[src/rtl/hash_cash_pkg.sv]
// Shared types for the hash_cash request sequencer: op and status codes,
// FSM state encoding and the occupancy width helper.
package hash_cash_pkg;

  typedef enum logic [1:0] {
    OP_READ   = 2'd0,
    OP_WRITE  = 2'd1,
    OP_DELETE = 2'd2,
    OP_UPDATE = 2'd3
  } op_e;

  typedef enum logic [1:0] {
    STS_OK   = 2'd0,
    STS_MISS = 2'd1,
    STS_DUP  = 2'd2,
    STS_FULL = 2'd3
  } status_e;

  typedef enum logic [2:0] {
    ST_IDLE   = 3'd0,
    ST_PROBE  = 3'd1,
    ST_DELETE = 3'd2,
    ST_WRITE  = 3'd3,
    ST_RESP   = 3'd4
  } state_e;

  // Counter width able to hold every value 0..mem_size inclusive.
  function automatic int OCC_W(input int mem_size);
    return $clog2(mem_size + 1);
  endfunction

endpackage

[src/rtl/hash_cash_ctrl.sv]
// Request sequencer in front of the hash_cash CAM: probe, then delete/write.
// Define HASH_CASH_CTRL_UPDATE_EN for in-place UPDATE; otherwise UPDATE acts as WRITE.
//
// state  | meaning
// IDLE   | ready for a request
// PROBE  | CAM lookup of latched key, decision at end of cycle
// DELETE | remove latched key from CAM
// WRITE  | insert latched key/data into CAM
// RESP   | response held until resp_ready
module hash_cash_ctrl
  import hash_cash_pkg::*;
#(
  parameter int DATA_WIDTH = 32,
  parameter int KEY_WIDTH  = 32,
  parameter int MEM_SIZE   = 128
) (
  input  logic                         clk,
  input  logic                         reset,
  input  logic                         req_valid,
  output logic                         req_ready,
  input  logic [1:0]                   req_op,
  input  logic [KEY_WIDTH-1:0]         req_key,
  input  logic [DATA_WIDTH-1:0]        req_data,
  output logic                         resp_valid,
  input  logic                         resp_ready,
  output logic [1:0]                   resp_status,
  output logic [DATA_WIDTH-1:0]        resp_data,
  output logic [OCC_W(MEM_SIZE)-1:0]   occupancy,
  output logic                         full,
  output logic                         cam_cs,
  output logic                         cam_we,
  output logic                         cam_read_en,
  output logic                         cam_del,
  output logic [KEY_WIDTH-1:0]         cam_key_read,
  output logic [KEY_WIDTH-1:0]         cam_key_write,
  output logic [DATA_WIDTH-1:0]        cam_data_in,
  input  logic [DATA_WIDTH-1:0]        cam_data_out,
  input  logic                         cam_valid,
  input  logic [1:0]                   cam_error
);

  localparam int              OW      = OCC_W(MEM_SIZE);
  localparam logic [OW-1:0]   OCC_MAX = OW'(MEM_SIZE);

  state_e                  state_q, state_d;
  op_e                     op_q, op_d;
  logic [KEY_WIDTH-1:0]    key_q, key_d;
  logic [DATA_WIDTH-1:0]   data_q, data_d;
  status_e                 status_q, status_d;
  logic [DATA_WIDTH-1:0]   rdata_q, rdata_d;
  logic [OW-1:0]           occ_q, occ_d;
  logic                    full_w;
  logic                    unused_err;

  assign unused_err = cam_error[1];
  assign full_w     = (occ_q == OCC_MAX);

  always_comb begin
    state_d  = state_q;
    op_d     = op_q;
    key_d    = key_q;
    data_d   = data_q;
    status_d = status_q;
    rdata_d  = rdata_q;
    occ_d    = occ_q;
    case (state_q)
      ST_IDLE: begin
        if (req_valid) begin
`ifdef HASH_CASH_CTRL_UPDATE_EN
          op_d = op_e'(req_op);
`else
          op_d = (req_op == OP_UPDATE) ? OP_WRITE : op_e'(req_op);
`endif
          key_d   = req_key;
          data_d  = req_data;
          state_d = ST_PROBE;
        end
      end
      ST_PROBE: begin
        status_d = STS_OK;
        rdata_d  = '0;
        state_d  = ST_RESP;
        case (op_q)
          OP_READ: begin
            if (cam_valid) rdata_d  = cam_data_out;
            else           status_d = STS_MISS;
          end
          OP_DELETE: begin
            if (cam_valid) state_d  = ST_DELETE;
            else           status_d = STS_MISS;
          end
`ifdef HASH_CASH_CTRL_UPDATE_EN
          OP_UPDATE: begin
            if (cam_valid)   state_d  = ST_DELETE;
            else if (full_w) status_d = STS_FULL;
            else             state_d  = ST_WRITE;
          end
`endif
          default: begin
            // A hit wins over full: duplicates report DUP even in a full cache.
            if (cam_valid)   status_d = STS_DUP;
            else if (full_w) status_d = STS_FULL;
            else             state_d  = ST_WRITE;
          end
        endcase
      end
      ST_DELETE: begin
        if (occ_q != '0) occ_d = occ_q - 1'b1;
        status_d = STS_OK;
        state_d  = ST_RESP;
`ifdef HASH_CASH_CTRL_UPDATE_EN
        if (op_q == OP_UPDATE) state_d = ST_WRITE;
`endif
      end
      ST_WRITE: begin
        if (!full_w) occ_d = occ_q + 1'b1;
        status_d = STS_OK;
        state_d  = ST_RESP;
      end
      ST_RESP: begin
        if (resp_ready) state_d = ST_IDLE;
      end
      default: state_d = ST_IDLE;
    endcase
  end

  always_ff @(posedge clk) begin
    if (reset) begin
      state_q  <= ST_IDLE;
      op_q     <= OP_READ;
      key_q    <= '0;
      data_q   <= '0;
      status_q <= STS_OK;
      rdata_q  <= '0;
      occ_q    <= '0;
    end else begin
      state_q  <= state_d;
      op_q     <= op_d;
      key_q    <= key_d;
      data_q   <= data_d;
      status_q <= status_d;
      rdata_q  <= rdata_d;
      occ_q    <= occ_d;
      if (state_q == ST_WRITE) assert (!cam_error[0]);
    end
  end

  assign req_ready     = (state_q == ST_IDLE);
  assign resp_valid    = (state_q == ST_RESP);
  assign resp_status   = status_q;
  assign resp_data     = rdata_q;
  assign occupancy     = occ_q;
  assign full          = full_w;
  assign cam_read_en   = (state_q == ST_PROBE);
  assign cam_del       = (state_q == ST_DELETE);
  assign cam_we        = (state_q == ST_WRITE);
  assign cam_cs        = cam_read_en | cam_del | cam_we;
  assign cam_key_read  = cam_read_en ? key_q : '0;
  assign cam_key_write = (cam_del | cam_we) ? key_q : '0;
  assign cam_data_in   = cam_we ? data_q : '0;

endmodule
[config.mk]
export PLATFORM = ihp-sg13g2
export DESIGN_NAME = hash_cash_ctrl
export DESIGN_NICKNAME = d
export VERILOG_FILES = /design/src/rtl/hash_cash_pkg.sv /design/src/rtl/hash_cash_ctrl.sv
export SDC_FILE = /design/constraint.sdc
export NUM_CORES = 1
export LEC_CHECK = 0
export BUFFER_PORTS_ARGS = -buffer_cell sg13g2_buf_1
export CAP_MARGIN = 20
export CORE_MARGIN = 18
export CORE_UTILIZATION = 45
export CTS_CLUSTER_SIZE = 6
export DETAILED_ROUTE_END_ITERATION = 8
export HOLD_SLACK_MARGIN = 0.08
export PLACE_DENSITY = 0.87
export SYNTH_ARGS = -nofsm -noshare
export SYNTH_HDL_FRONTEND = slang
export SYNTH_SLANG_ARGS = --single-unit
[constraint.sdc]
create_clock -name clk -period 1.4 [get_ports clk]
set_clock_uncertainty 0.2 [all_clocks]
set_input_delay 0.21 -clock clk [delete_from_list [all_inputs] [get_ports clk]]
set_output_delay 0.21 -clock clk [all_outputs]
set_load 0.005 [all_outputs]
# == Yosys cells after proc, flatten, opt, wreduce, memory -nomap -nowiden ==
# Index checks and enable logic that the tools add are counted.
# W data, S select, Z words.
# word_totals
ff_bits,111
input_bits,105
# classes
n_reduce_logical,10
eq_ne,11
addsub,2
bitwise,3
muxes,21
# op_table
cell,count
$mux W32,5
$mux W8,2
$pmux W8 S2,1
$mux W3,5
$pmux W3 S4,1
$add A8 B1 Y8 const B,1
$eq A8 B8 Y1 const B,1
$mux W2,4
$reduce_bool A8 Y1,1
$sub A8 B1 Y8 const B,1
$eq A3 B2 Y1 const B,2
$pmux W3 S2,1
$eq A2 B2 Y1 const B,2
$ne A2 B1 Y1 const B,2
$ne A2 B2 Y1 const B,2
$pmux W2 S2,1
$reduce_and A2 Y1,2
$reduce_bool A2 Y1,2
$reduce_or A2 Y1,2
$eq A3 B1 Y1 const B,1
$eq A3 B3 Y1 const B,1
$logic_not A3 Y1,1
$or A1 B1 Y1,3
$reduce_and A3 Y1,1
other kinds (2),2

# == Depth between registers and ports, before layout ==
# Gate-level depths: netlist of run 1.
# logic_depth
word_depth,5
ltp_mapped,8
mapped_depth_nobuf,5

# == Least setup slack after synthesis of run 1 ==
# OpenSTA, ideal clock, no wires.
# synth_path
path_kind,register -> register
startpoint,register state_q[2]
endpoint,"register occ_q[4], in the netlist occupancy[4]"
t_arrival_ps,1006
setup_ps,122
path_slack_ps,72
stages_incl_launch_ff,8
path_cell_list,dfrbpq_1 > buf_16 > nand3b_1 > buf_2 > buf_4 > or3_1 > a221oi_1 > mux2_1
# synth_via
elab_chain_len,3
word_cells_on_any_way,7
cone_classes,eq/ne (4); mux (1); reduce/logical (2)
# synth_rtl
item,line_no,source
"start, declared",hash_cash_ctrl.sv:45,"state_e state_q, state_d;"
"start signal, assigned",hash_cash_ctrl.sv:137,state_q <= state_d;
$eq A3 B2 Y1,hash_cash_ctrl.sv:66,case (state_q)
$ne A2 B1 Y1 (no source line) (tied with other cells),--,
$reduce_and A3 Y1 (no source line),--,
"end signal, assigned",hash_cash_ctrl.sv:135,occ_q <= '0;
"end signal, assigned",hash_cash_ctrl.sv:143,occ_q <= occ_d;
"end, declared",hash_cash_ctrl.sv:51,"logic [OW-1:0] occ_q, occ_d;"
# Parallel ways exist; a longest one is shown, timed or not.
# A chain may end at the register's enable or synchronous reset.

# == Final worst setup path of run 1 ==
# layout_path
startpoint,register state_q[2]
endpoint,output port cam_data_in[26]
# layout_via
elab_chain_len,2
# layout_rtl
item,line_no,source
$eq A3 B2 Y1,hash_cash_ctrl.sv:156,assign cam_we = (state_q == ST_WRITE);
$mux W32,hash_cash_ctrl.sv:160,assign cam_data_in = cam_we ? data_q : '0;
"end, declared",hash_cash_ctrl.sv:36,"output logic [DATA_WIDTH-1:0] cam_data_in,"
# Every way passes these cells.

==> reports/results.tsv, run 1 <==
metric	value	unit
Area Growth Syn to Fin	63.5	%
DRC	0	
Total Wirelength	32700	um
Worst-Skew Late Latency	290	ps
largest net degree at the start of global routing	17	
CP required	990	ps
wl on Metal2	17900	um
Rel. slew slack	0.901	
first-pass GRT wire length	45700	um
clk root buf	buf_8	
ant diodes	0	
Hold Worst Slack	94.6	ps
Worst Hold Class	reg -> reg	
WP data arrival	1140	ps
via density per instance	5.68	
GRT Overall Usage	0.118	
CP startpoint kind	flop	
Critical Path End Type	output port	
Slew @ Worst Pin	247	ps
RD Place Congestion	0.533	
Placed Cells	1018	
leakage dissipation	514	nW
Die H	186	um
max-fanout violation count	1	
drt initial violations	570	
YS warnings	1	
pwr dens	485	nW/um^2
grt ovf	0	
DRT antenna net count	0	
Pwr Total	0.00799	W
Num CTS Buffers	17	
Yosys reg bits	111	
Metal4 WL post-DR	2900	um
initial core utilization	0.458	
Detailed Place HPWL	20400	um
core area	22000	um^2
final net count	1269	
final-report hold violation count	0	
CTS sink count	111	
final worst slack	-152	ps
Max Buffers Root-to-Sink	2	
number of antenna violations at the first check in global routing	0	
H-tree levels	4	
die area	34500	um^2
DRT Pass-1 Iters	4	
fmax	644	MHz
Port Buf Inserts	247	
final setup TNS	-10260	ps
Final period util	1.11	
worst-path fanout max	8	
layout cell share with drive strength beyond 1	0.169	
failing checks	max-fanout violations, negative setup slack	
post-synthesis sequential area ratio	0.539	
Avg Cell Area, Syn	16.3	um^2
Die X	186	um
Wirelength per Cell	28.1	um
Final setup viols	105	
maximum VDD drop	21700	uV
# IOs	250	
TAP cells	0	
vias in the first global route	6155	
Netlist cell types	33	
fillers	859	
outcome	finished with violations	
max-capacitance violation count	0	
Final min period	1550	ps
synthesized cell area	10100	um^2
Setup CP Type	reg -> out	
CTS tree	done	
storage element area	5450	um^2
routed wl Metal3	11900	um
number of standard cells after synthesis	619	
Final Max Tran Viols	0	
Worst-path clk slew	30	ps
Site Rows	39	
vias	6604	
RSZ-0062 raised after global routing	yes	
area of the multi-input gates	4040	um^2
Non-Filler Instances	1163	
logic make-up (layout without fill, tap and decap cells):
kind of cell | Yosys count | after routing | synth area share
compound gates | 115 | 115 | 0.112
buf+inv | 61 | 495 | 0.0675
simple gates | 321 | 321 | 0.263
other cells | 1 | 111 | 0.000720
flops | 111 | 111 | 0.539
xor+xnor | 2 | 2 | 0.00288
mux | 8 | 8 | 0.0144
layer usage:
layer | global-route usage | part of all wire | vias to the layer above
Metal4 | 0.00614 | 0.089 | 6
Metal3 | 0.154 | 0.36 | 414
Metal1 | - | - | 3101
Metal5 | 0 | 0.00049 | -
Metal2 | 0.333 | 0.55 | 3083
worst paths after layout:
kind         slack, ps                     from  cells past startpoint                   endpoint
max reg2reg        -90  state_q[2]$_SDFFE_PP0P_                      8  occupancy[5]$_SDFFE_PP0P_
min                 90  data_q[13]$_SDFFE_PP0P_                      2    data_q[13]$_SDFFE_PP0P_
min reg2reg         90  data_q[13]$_SDFFE_PP0P_                      2    data_q[13]$_SDFFE_PP0P_
max               -150  state_q[2]$_SDFFE_PP0P_                      7            cam_data_in[26]
critical path: stages, from the launching register on:
cell	delay, ps
dfrbpq_2	190
nand3b_1	140
buf_8	120
inv_8	40
buf_16	80
buf_16	70
and2_1	110
buf_2	100
report_power, final:
group | total [W] | switching [W] | internal, W
logic | 0.000838 | 0.000404 | 0.000434
clock network | 0.00259 | 0.000874 | 0.00171
registers | 0.00456 | 0.0000709 | 0.00449
flip-flops by register name (all words and copies together), names as in the netlist:
name	count
state_q	3
op_q	2
occupancy	8
data_q	32
key_q	32
resp_status	2
resp_data	32
placed cells by master (no fill, tap or decap), drive strengths merged:
cell type    instances
buf                385
xnor2                2
or4                  2
nand4                1
and2                99
tiehi              111
dfrbpq             111
a22oi               33
or3                  3
nor3                 8
nor4                 2
dlygate4sd3        101
nand2b               4
or2                  2
nor2b                5
nor2                49
nand3b               3
a221oi               5
o21ai                5
nand3                6
a21oi               71
nand2              136
mux2                 8
and3                 1
inv                  9
a21o                 1
Yosys cell counts:
master,number,area (um^2)
or4_1,2,29.0
a21oi_1,71,644
nor3_1,6,54.4
a21o_1,1,12.7
nand4_1,1,10.9
nand3b_1,3,38.1
nor3_2,2,32.7
inv_2,2,14.5
nand2b_1,3,27.2
nor4_1,1,10.9
a22oi_1,33,358
buf_16,1,45.4
nor2_1,49,356
and3_2,1,12.7
and2_1,99,898
buf_4,8,116
nand3_1,6,54.4
nand2_1,136,987
nor2b_1,5,45.4
nor4_2,1,21.8
nand2b_2,1,14.5
dfrbpq_1,111,5440
a221oi_1,5,72.6
mux2_1,8,145
buf_2,12,109
or3_1,3,38.1
inv_1,6,32.7
xnor2_1,2,29.0
buf_1,24,174
o21ai_1,5,45.4
tiehi,1,7.26
or2_1,2,18.1
buf_8,8,189
final cells by class:
class | instances | area share
multi-input cells | 446 | 0.245
clock buffers | 17 | 0.0455
inverters | 8 | 0.00374
tie cells | 111 | 0.0489
clock inverters | 1 | 0.000330
flip-flops and latches | 111 | 0.331
repair buffers | 469 | 0.326
stage by stage:
stage                util  cell area, um^2  setup slack [ps]
global route        0.749            16500              -233
global placement    0.586            12900              53.7
floorplan               -            10900              72.0
finish              0.749            16500              -152
CTS                 0.723            15900              -146
detailed placement  0.586            12900             -18.5
timing repair:
| action | CTS | global route |
|---|---|---|
| endpoints found under the setup margin | 112 | 191 |
| setup buffers | 15 | 16 |
| hold buffers | 101 | 0 |
| hold endpoints to repair | 104 | 0 |
| pin swaps | 12 | 9 |
| resized for setup | 115 | 92 |
No activity file was read; power rests on OpenSTA's default activity.
==> run 2, diff against run 1 <==
- ABC_AREA: default -> 1
- CORE_UTILIZATION: 45 -> 44
==> run 2 against run 1 <==
Effect of this change:
- the run still ends with max-fanout violations, negative setup slack unresolved
- cell count is 2.6% higher
- area after synthesis fell by 4.8%
- clock power barely moved
- first-iteration DRC count increased by 13%
- hold slack better by 8.0 ps
- maximum frequency shrank 2.3%
- sequential power up 0.9%
- routed wire length rose by 3.0%
- non-clock buffer count rose by 14
- register-to-register slack lost 98 ps
==> reports/results.tsv, run 2 <==
metric	value	unit	change
CTS tree	done		unchanged
die area	33700	um^2	was 34500 um^2
Yosys reg bits	111		unchanged
number of standard cells after synthesis	628		was 619
final-report hold violation count	0		unchanged
# IOs	250		unchanged
CP peak stage delay	210	ps	was 190 ps
Final period util	1.13		was 1.11
Final Max Tran Viols	0		unchanged
vias in the first global route	6157		was 6155
Comb pwr share	0.130		was 0.105
Worst-path clk slew	30	ps	about the same
Port Buf Inserts	247		unchanged
grt ovf	0		unchanged
CTS sink count	111		unchanged
Detailed Place HPWL	19800	um	was 20400 um
Slew @ Worst Pin	181	ps	was 247 ps
largest family of logic cells by synthesized area	compound AO/OA/AOI/OAI gates		was simple AND/OR/NAND/NOR gates
Setup CP Type	reg -> reg		was reg -> out
Total Wirelength	33700	um	was 32700 um
fin util	0.811		was 0.749
max-fanout violation count	1		unchanged
DRT Pass-1 Iters	4		unchanged
Rel. slew slack	0.928		was 0.901
Buf/Inv on CP	3		was 5
Critical Path End Type	flop		was output port
pwr dens	481	nW/um^2	was 485 nW/um^2
Sw Share	0.177		was 0.169
Site Rows	38		was 39
H-tree levels	4		unchanged
most frequent cells in the layout	buf_1 (210), buf_2 (115), tiehi (111)		was buf_1 (219), nand2_1 (131), tiehi (111)
initial core utilization	0.453		was 0.458
Worst Hold Class	reg -> reg		unchanged
leakage dissipation	445	nW	was 514 nW
Max Buffers Root-to-Sink	2		unchanged
part of the power in registers	0.558		was 0.571
Final setup viols	114		was 105
dominant synthesized flop cell	dfrbpq_1		unchanged
crit-path leading delay family	simple AND/OR/NAND/NOR gates		was buffers and inverters
Setup Slack @ Placement	-63.4	ps	was -18.5 ps
fmax	630	MHz	was 644 MHz
Die H	184	um	was 186 um
drt initial violations	644		was 570
worst path cell trace	inv_4 > nand2_2 > nor2_2 > inv_4 > buf_8 > xnor2_1 > nand3_1 > nand3_1 > nand4_1 > nand2_1 > nand2_1 > nand2_1 > nor2b_1 > nor2b_1		was nand3b_1 > buf_8 > inv_8 > buf_16 > buf_16 > and2_1 > buf_2
final worst slack	-188	ps	was -152 ps
DRT antenna net count	0		unchanged
slowest stage cell, crit path	dfrbpq_2		unchanged
number of antenna violations at the first check in global routing	0		unchanged
count leader, synth	nor2_1		was nand2_1
RSZ-0062 raised after global routing	yes		unchanged
post-synthesis mux area share	0		was 0.0144
Metal4 WL post-DR	3580	um	was 2900 um
RD Place Congestion	0.589		was 0.533
Clock power frac	0.312		was 0.324
core area	21200	um^2	was 22000 um^2
first-pass GRT wire length	45500	um	was 45700 um
outcome	finished with violations		unchanged
wl on Metal2	17700	um	was 17900 um
failing checks	max-fanout violations, negative setup slack		unchanged
GRT Overall Usage	0.120		was 0.118
ant diodes	0		unchanged
layout cell share with drive strength beyond 1	0.269		was 0.169
CP required	1370	ps	was 990 ps
Avg Cell Area, Syn	15.3	um^2	was 16.3 um^2
max-capacitance violation count	0		unchanged
most used cell, CP	nand2_1		was buf_16
maximum VDD drop	7100	uV	was 21700 uV
synth cell count leaders	nor2_1 (138), dfrbpq_1 (111), inv_1 (85), a21oi_1 (81), o21ai_1 (75)		was nand2_1 (136), dfrbpq_1 (111), and2_1 (99), a21oi_1 (71), nor2_1 (49)
top cell type's share of synthesized area	0.567		was 0.539
simple-gate area share of the yosys netlist	0.149		was 0.263
TAP cells	0		unchanged
CP startpoint kind	flop		unchanged
Num CTS Buffers	17		unchanged
final net count	1299		was 1269
clk root buf	buf_8		unchanged
Die X	184	um	was 186 um
Netlist cell types	28		was 33
post-synthesis sequential area ratio	0.567		was 0.539
post-synthesis xor/xnor area fraction	0.00908		was 0.00288
Power Internal	0.00679	W	was 0.00664 W
synth top area cells	dfrbpq_1 (57%), nor2_1 (10%), a21oi_1 (7.7%), o21ai_1 (7.1%), inv_1 (4.8%)		was dfrbpq_1 (54%), nand2_1 (9.8%), and2_1 (8.9%), a21oi_1 (6.4%), a22oi_1 (3.6%)
Wirelength per Cell	28.2	um	was 28.1 um
DRC	0		unchanged
synthesized cell area	9590	um^2	was 10100 um^2
compound-cell area share of the yosys netlist	0.188		was 0.112
via density per instance	5.55		was 5.68
YS warnings	1		unchanged
NetSw	0.00147	W	was 0.00135 W
top cell type by total area after synthesis	dfrbpq_1		unchanged
largest net degree at the start of global routing	17		unchanged
worst-path fanout max	3		was 8
routed wl Metal3	12400	um	was 11900 um
vias	6616		was 6604
Area Growth Syn to Fin	78.9	%	was 63.5%
WP data arrival	1560	ps	was 1140 ps
Worst-Skew Late Latency	290	ps	about the same
commonest non-fill, non-tap cell in the layout	buf_1		unchanged
Final min period	1590	ps	was 1550 ps
-- run 2: cell types whose count changed after synthesis, moves of 10 or more --
| cell | previous run | this run |
|---|---|---|
| and2_1 | 99 | 0 |
| buf_1 | 24 | 40 |
| nand2_1 | 136 | 22 |
| o21ai_1 | 5 | 75 |
| a21oi_1 | 71 | 81 |
| nor2_1 | 49 | 138 |
| inv_1 | 6 | 85 |
-- run 2: kinds of logic (layout without fill, tap and decap cells) --
| kind of cell | Yosys count | after routing |
|---|---|---|
| AOI/OAI and AO/OA | 191 | 191 |
| buffers and inverters | 133 | 588 |
| other | 1 | 111 |
| and+or+nand+nor | 186 | 186 |
| DFF | 111 | 111 |
| xor gates and xnor gates | 6 | 6 |
-- run 2: path summary, 6_finish.rpt --
path	slack, ps	to	depth (start not counted)	start
hold / removal	100	data_q[22]$_SDFFE_PP0P_	2	data_q[22]$_SDFFE_PP0P_
setup / recovery	-190	occupancy[7]$_SDFFE_PP0P_	14	state_q[2]$_SDFFE_PP0P_
hold reg to reg	100	data_q[22]$_SDFFE_PP0P_	2	data_q[22]$_SDFFE_PP0P_
setup reg to reg	-190	occupancy[7]$_SDFFE_PP0P_	14	state_q[2]$_SDFFE_PP0P_
-- run 2: power groups by stage --
stage	clock, W	sequential (W)	combinational [W]
2_1_floorplan	0	0.00462	0.000343
3_3_place_gp	0	0.00463	0.000599
3_5_place_dp	0	0.00463	0.000623
4_1_cts	0.00261	0.00460	0.000892
5_1_grt	0.00272	0.00461	0.00116
6_report	0.00258	0.00460	0.00107
-- run 2: worst min-delay path: cells and delay by family (launching register included) --
| kind | cells | cell delay [ps] |
|---|---|---|
| buffers and inverters | 1 | 50 |
| DFF | 1 | 170 |
| AOI/OAI and AO/OA | 1 | 60 |
-- run 2: area by class of cell --
type                    instances  area [um^2]
tie cells                     111          806
fillers                       689         4000
flip-flops and latches        111         5450
multi-input cells             383         3730
clock inverters                 1         5.44
repair buffers                483         5920
inverters                      87          508
clock buffers                  17          749
-- run 2: stage by stage --
step                      power [W]  hold WS, ps  TNS, ps  std cells  area (um^2)
final                       0.00825          103   -11420       1193        17200
after global placement      0.00523         77.2        0       1033        12700
after floorplan             0.00497         69.3        0        738        10400
after global routing        0.00849          120   -20070       1193        17200
after CTS                   0.00810         91.0    -6150       1178        15900
after detailed placement    0.00526         81.7     -320       1033        12700
-- run 2: repair_timing --
action                                  in CTS  in global routing
pin swaps                                   10                 18
setup buffers                               26                 22
cloned                                       0                  0
endpoints found under the setup margin     124                161
hold buffers                               102                  0
endpoints found under the hold margin      103                  0
gates resized for setup                    128                219
-- run 2: per-layer routing --
metal	global-route usage	up-vias	share of wire
Metal3	0.161	418	0.37
Metal4	0.0168	4	0.11
Metal1	-	3142	-
Metal2	0.322	3052	0.52
Metal5	0	-	0.00071
==> run 3, diff against run 2 <==
==> constraint.sdc (replaced) <==
create_clock -name clk -period 1.4 [get_ports clk]
set_clock_uncertainty 0.2 [all_clocks]
set_input_delay 0.28 -clock clk [delete_from_list [all_inputs] [get_ports clk]]
set_output_delay 0.28 -clock clk [all_outputs]
set_load 0.005 [all_outputs]
==> run 3 against run 2 <==
Effect of this change:
- the flow still finishes with violations (max-fanout violations, negative setup slack)
- global-route usage increased by 1.3 points
- cell count grew 2.4%
- sequential power about the same
- non-clock buffer count up 29
- hold slack improved by 4.5 ps
- via count grew 5.8%
- largest cell class unchanged
- design area rose by 4.6%
- largest power group unchanged
- first-iteration DRC count up 0.78%
- combinational power up 21%
- routed wire length grew 11%
- critical path depth is the same
==> reports/results.tsv, run 3 (synthesis gave the netlist of run 2 again) <==
metric	value	unit	change
number of antenna violations at the first check in global routing	0		unchanged
TAP cells	0		unchanged
Critical Path End Type	flop		unchanged
fin util	0.848		was 0.811
Final Max Tran Viols	0		unchanged
max-capacitance violation count	0		unchanged
r2r setup slk	-210	ps	was -190 ps
via density per instance	5.73		was 5.55
Setup Slack @ Placement	-109	ps	was -63.4 ps
Worst-path clk slew	30	ps	about the same
Worst-Skew Late Latency	290	ps	about the same
outcome	finished with violations		unchanged
CP required	1370	ps	about the same
vias in the first global route	6598		was 6157
Num CTS Buffers	17		unchanged
Final period util	1.15		was 1.13
CTS sink count	111		unchanged
CTS tree	done		unchanged
Total Wirelength	37300	um	was 33700 um
GRT Overall Usage	0.133		was 0.120
Max Buffers Root-to-Sink	2		unchanged
Worst Hold Class	reg -> reg		unchanged
Die H	184	um	unchanged
Setup CP Type	reg -> reg		unchanged
Area Growth Syn to Fin	87.2	%	was 78.9%
failing checks	max-fanout violations, negative setup slack		unchanged
Port Buf Inserts	247		unchanged
Clock power frac	0.308		was 0.312
Comb pwr share	0.152		was 0.130
final net count	1328		was 1299
part of the power in registers	0.541		was 0.558
die area	33700	um^2	unchanged
area of the multi-input gates	3790	um^2	was 3730 um^2
CP peak stage delay	210	ps	about the same
RD Place Congestion	0.595		was 0.589
Min-Delay Startpoint	data_q[5]$_SDFFE_PP0P_		was data_q[22]$_SDFFE_PP0P_
slowest stage cell, crit path	dfrbpq_2		unchanged
Slew @ Worst Pin	221	ps	was 181 ps
Power Internal	0.00694	W	was 0.00679 W
ant diodes	0		unchanged
pwr dens	475	nW/um^2	was 481 nW/um^2
Metal4 WL post-DR	4300	um	was 3580 um
final setup TNS	-16480	ps	was -11420 ps
clk root buf	buf_8		unchanged
DRT antenna net count	0		unchanged
vias	7001		was 6616
commonest non-fill, non-tap cell in the layout	buf_1		unchanged
Pwr Total	0.00853	W	was 0.00825 W
wl on Metal2	19500	um	was 17700 um
core area	21200	um^2	unchanged
Final setup viols	133		was 114
drt initial violations	649		was 644
Wirelength per Cell	30.5	um	was 28.2 um
Final min period	1610	ps	was 1590 ps
leakage dissipation	419	nW	was 445 nW
grt ovf	0		unchanged
DRC	0		unchanged
final-report hold violation count	0		unchanged
storage element area	5450	um^2	unchanged
Site Rows	38		unchanged
fillers	621		was 689
Sw Share	0.186		was 0.177
CP startpoint kind	flop		unchanged
NetSw	0.00158	W	was 0.00147 W
routed wl Metal3	13500	um	was 12400 um
DRT Pass-1 Iters	5		was 4
max-fanout violation count	1		unchanged
worst-path fanout max	3		unchanged
r2r endpoint	occupancy[7]$_SDFFE_PP0P_		unchanged
R2R depth	14		unchanged
RSZ-0062 raised after global routing	yes		unchanged
WP data arrival	1590	ps	was 1560 ps
worst hold endpoint	data_q[5]$_SDFFE_PP0P_		was data_q[22]$_SDFFE_PP0P_
final worst slack	-213	ps	was -188 ps
layout cell share with drive strength beyond 1	0.281		was 0.269
Placed Cells	1046		was 1033
Die X	184	um	unchanged
worst r2r src	state_q[2]$_SDFFE_PP0P_		unchanged
worst path cell trace	inv_4 > nand2_2 > nor2_2 > inv_2 > buf_2 > xnor2_1 > nand3_1 > nand3_1 > nand4_1 > nand2_1 > nand2_2 > nand2_2 > nor2b_1 > nor2b_1		was inv_4 > nand2_2 > nor2_2 > inv_4 > buf_8 > xnor2_1 > nand3_1 > nand3_1 > nand4_1 > nand2_1 > nand2_1 > nand2_1 > nor2b_1 > nor2b_1
initial core utilization	0.453		unchanged
Non-Filler Instances	1222		was 1193
# IOs	250		unchanged
first-pass GRT wire length	50100	um	was 45500 um
fmax	620	MHz	was 630 MHz
Rel. slew slack	0.912		was 0.928
most frequent cells in the layout	buf_1 (230), buf_2 (112), tiehi (111)		was buf_1 (210), buf_2 (115), tiehi (111)
most used cell, CP	nand2_2		was nand2_1
largest net degree at the start of global routing	17		unchanged
Detailed Place HPWL	20000	um	was 19800 um
H-tree levels	4		unchanged
WHS Path Cells	2		unchanged
maximum VDD drop	11700	uV	was 7100 uV
[run 3: cell count changes in the layout (fill, tap and decap cells not counted), moves of 3 or more]
cell | before | now
buf_1 | 210 | 230
buf_16 | 37 | 48
buf_8 | 26 | 37
buf_4 | 10 | 1
a21oi_1 | 77 | 70
a21oi_2 | 5 | 12
nand2_1 | 19 | 14
nand2_2 | 5 | 10
buf_2 | 115 | 112
[run 3: layer usage]
metal / vias to the layer above / global-route usage / part of all wire
Metal2: 3277 / 0.361 / 0.52
Metal4: 6 / 0.0254 / 0.12
Metal5: - / 0 / 0.00051
Metal1: 3201 / - / -
Metal3: 517 / 0.171 / 0.36
[run 3: power by group through the flow]
stage,Clock (W),Sequential (W),Combinational (W)
after floorplan,0,0.00462,0.000343
after global placement,0,0.00463,0.000594
after detailed placement,0,0.00463,0.000618
after CTS,0.00261,0.00460,0.000928
after global routing,0.00277,0.00462,0.00138
final,0.00262,0.00461,0.00129
[run 3: layout make-up]
| class | instances | area share |
|---|---|---|
| Multi-Input combinational cell | 383 | 0.211 |
| Clock buffer | 17 | 0.0417 |
| Clock inverter | 1 | 0.000303 |
| Inverter | 87 | 0.0285 |
| Sequential cell | 111 | 0.303 |
| Timing Repair Buffer | 512 | 0.370 |
| Tie cell | 111 | 0.0449 |
[run 3: what timing repair did]
action	in CTS	in global routing
setup endpoints to repair	144	205
hold buffers	101	0
resized for setup	282	126
setup buffers	46	26
hold endpoints to repair	101	0
pin swaps	10	39
[run 3: worst max-delay path by stage]
stage / start / end / slack [ps] / cells after the start
6_report: state_q[2]$_SDFFE_PP0P_ / occupancy[7]$_SDFFE_PP0P_ / -210 / 14
4_1_cts: occupancy[3]$_SDFFE_PP0P_ / full / -210 / 6
3_5_place_dp: state_q[0]$_SDFFE_PP0P_ / resp_data[10]$_SDFFE_PP0P_ / -110 / 9
5_1_grt: state_q[2]$_SDFFE_PP0P_ / occupancy[7]$_SDFFE_PP0P_ / -380 / 14
2_1_floorplan: state_q[1]$_SDFFE_PP0P_ / occupancy[6]$_SDFFE_PP0P_ / 7 / 10
3_3_place_gp: occupancy[2]$_SDFFE_PP0P_ / occupancy[4]$_SDFFE_PP0P_ / -60 / 7
[run 3: through the flow]
stage	hold WS [ps]	area, um^2
2_1_floorplan	69.3	10400
3_3_place_gp	79.1	12800
3_5_place_dp	82.8	12800
4_1_cts	99.1	16900
5_1_grt	123	18000
6_report	107	18000
[run 3: worst max-delay path, delay by kind of cell (launching register included)]
kind | cells | cell delay [ps]
AND/OR/NAND/NOR | 10 | 760
flip-flops | 1 | 210
buffers and inverters | 3 | 180
XOR/XNOR | 1 | 140
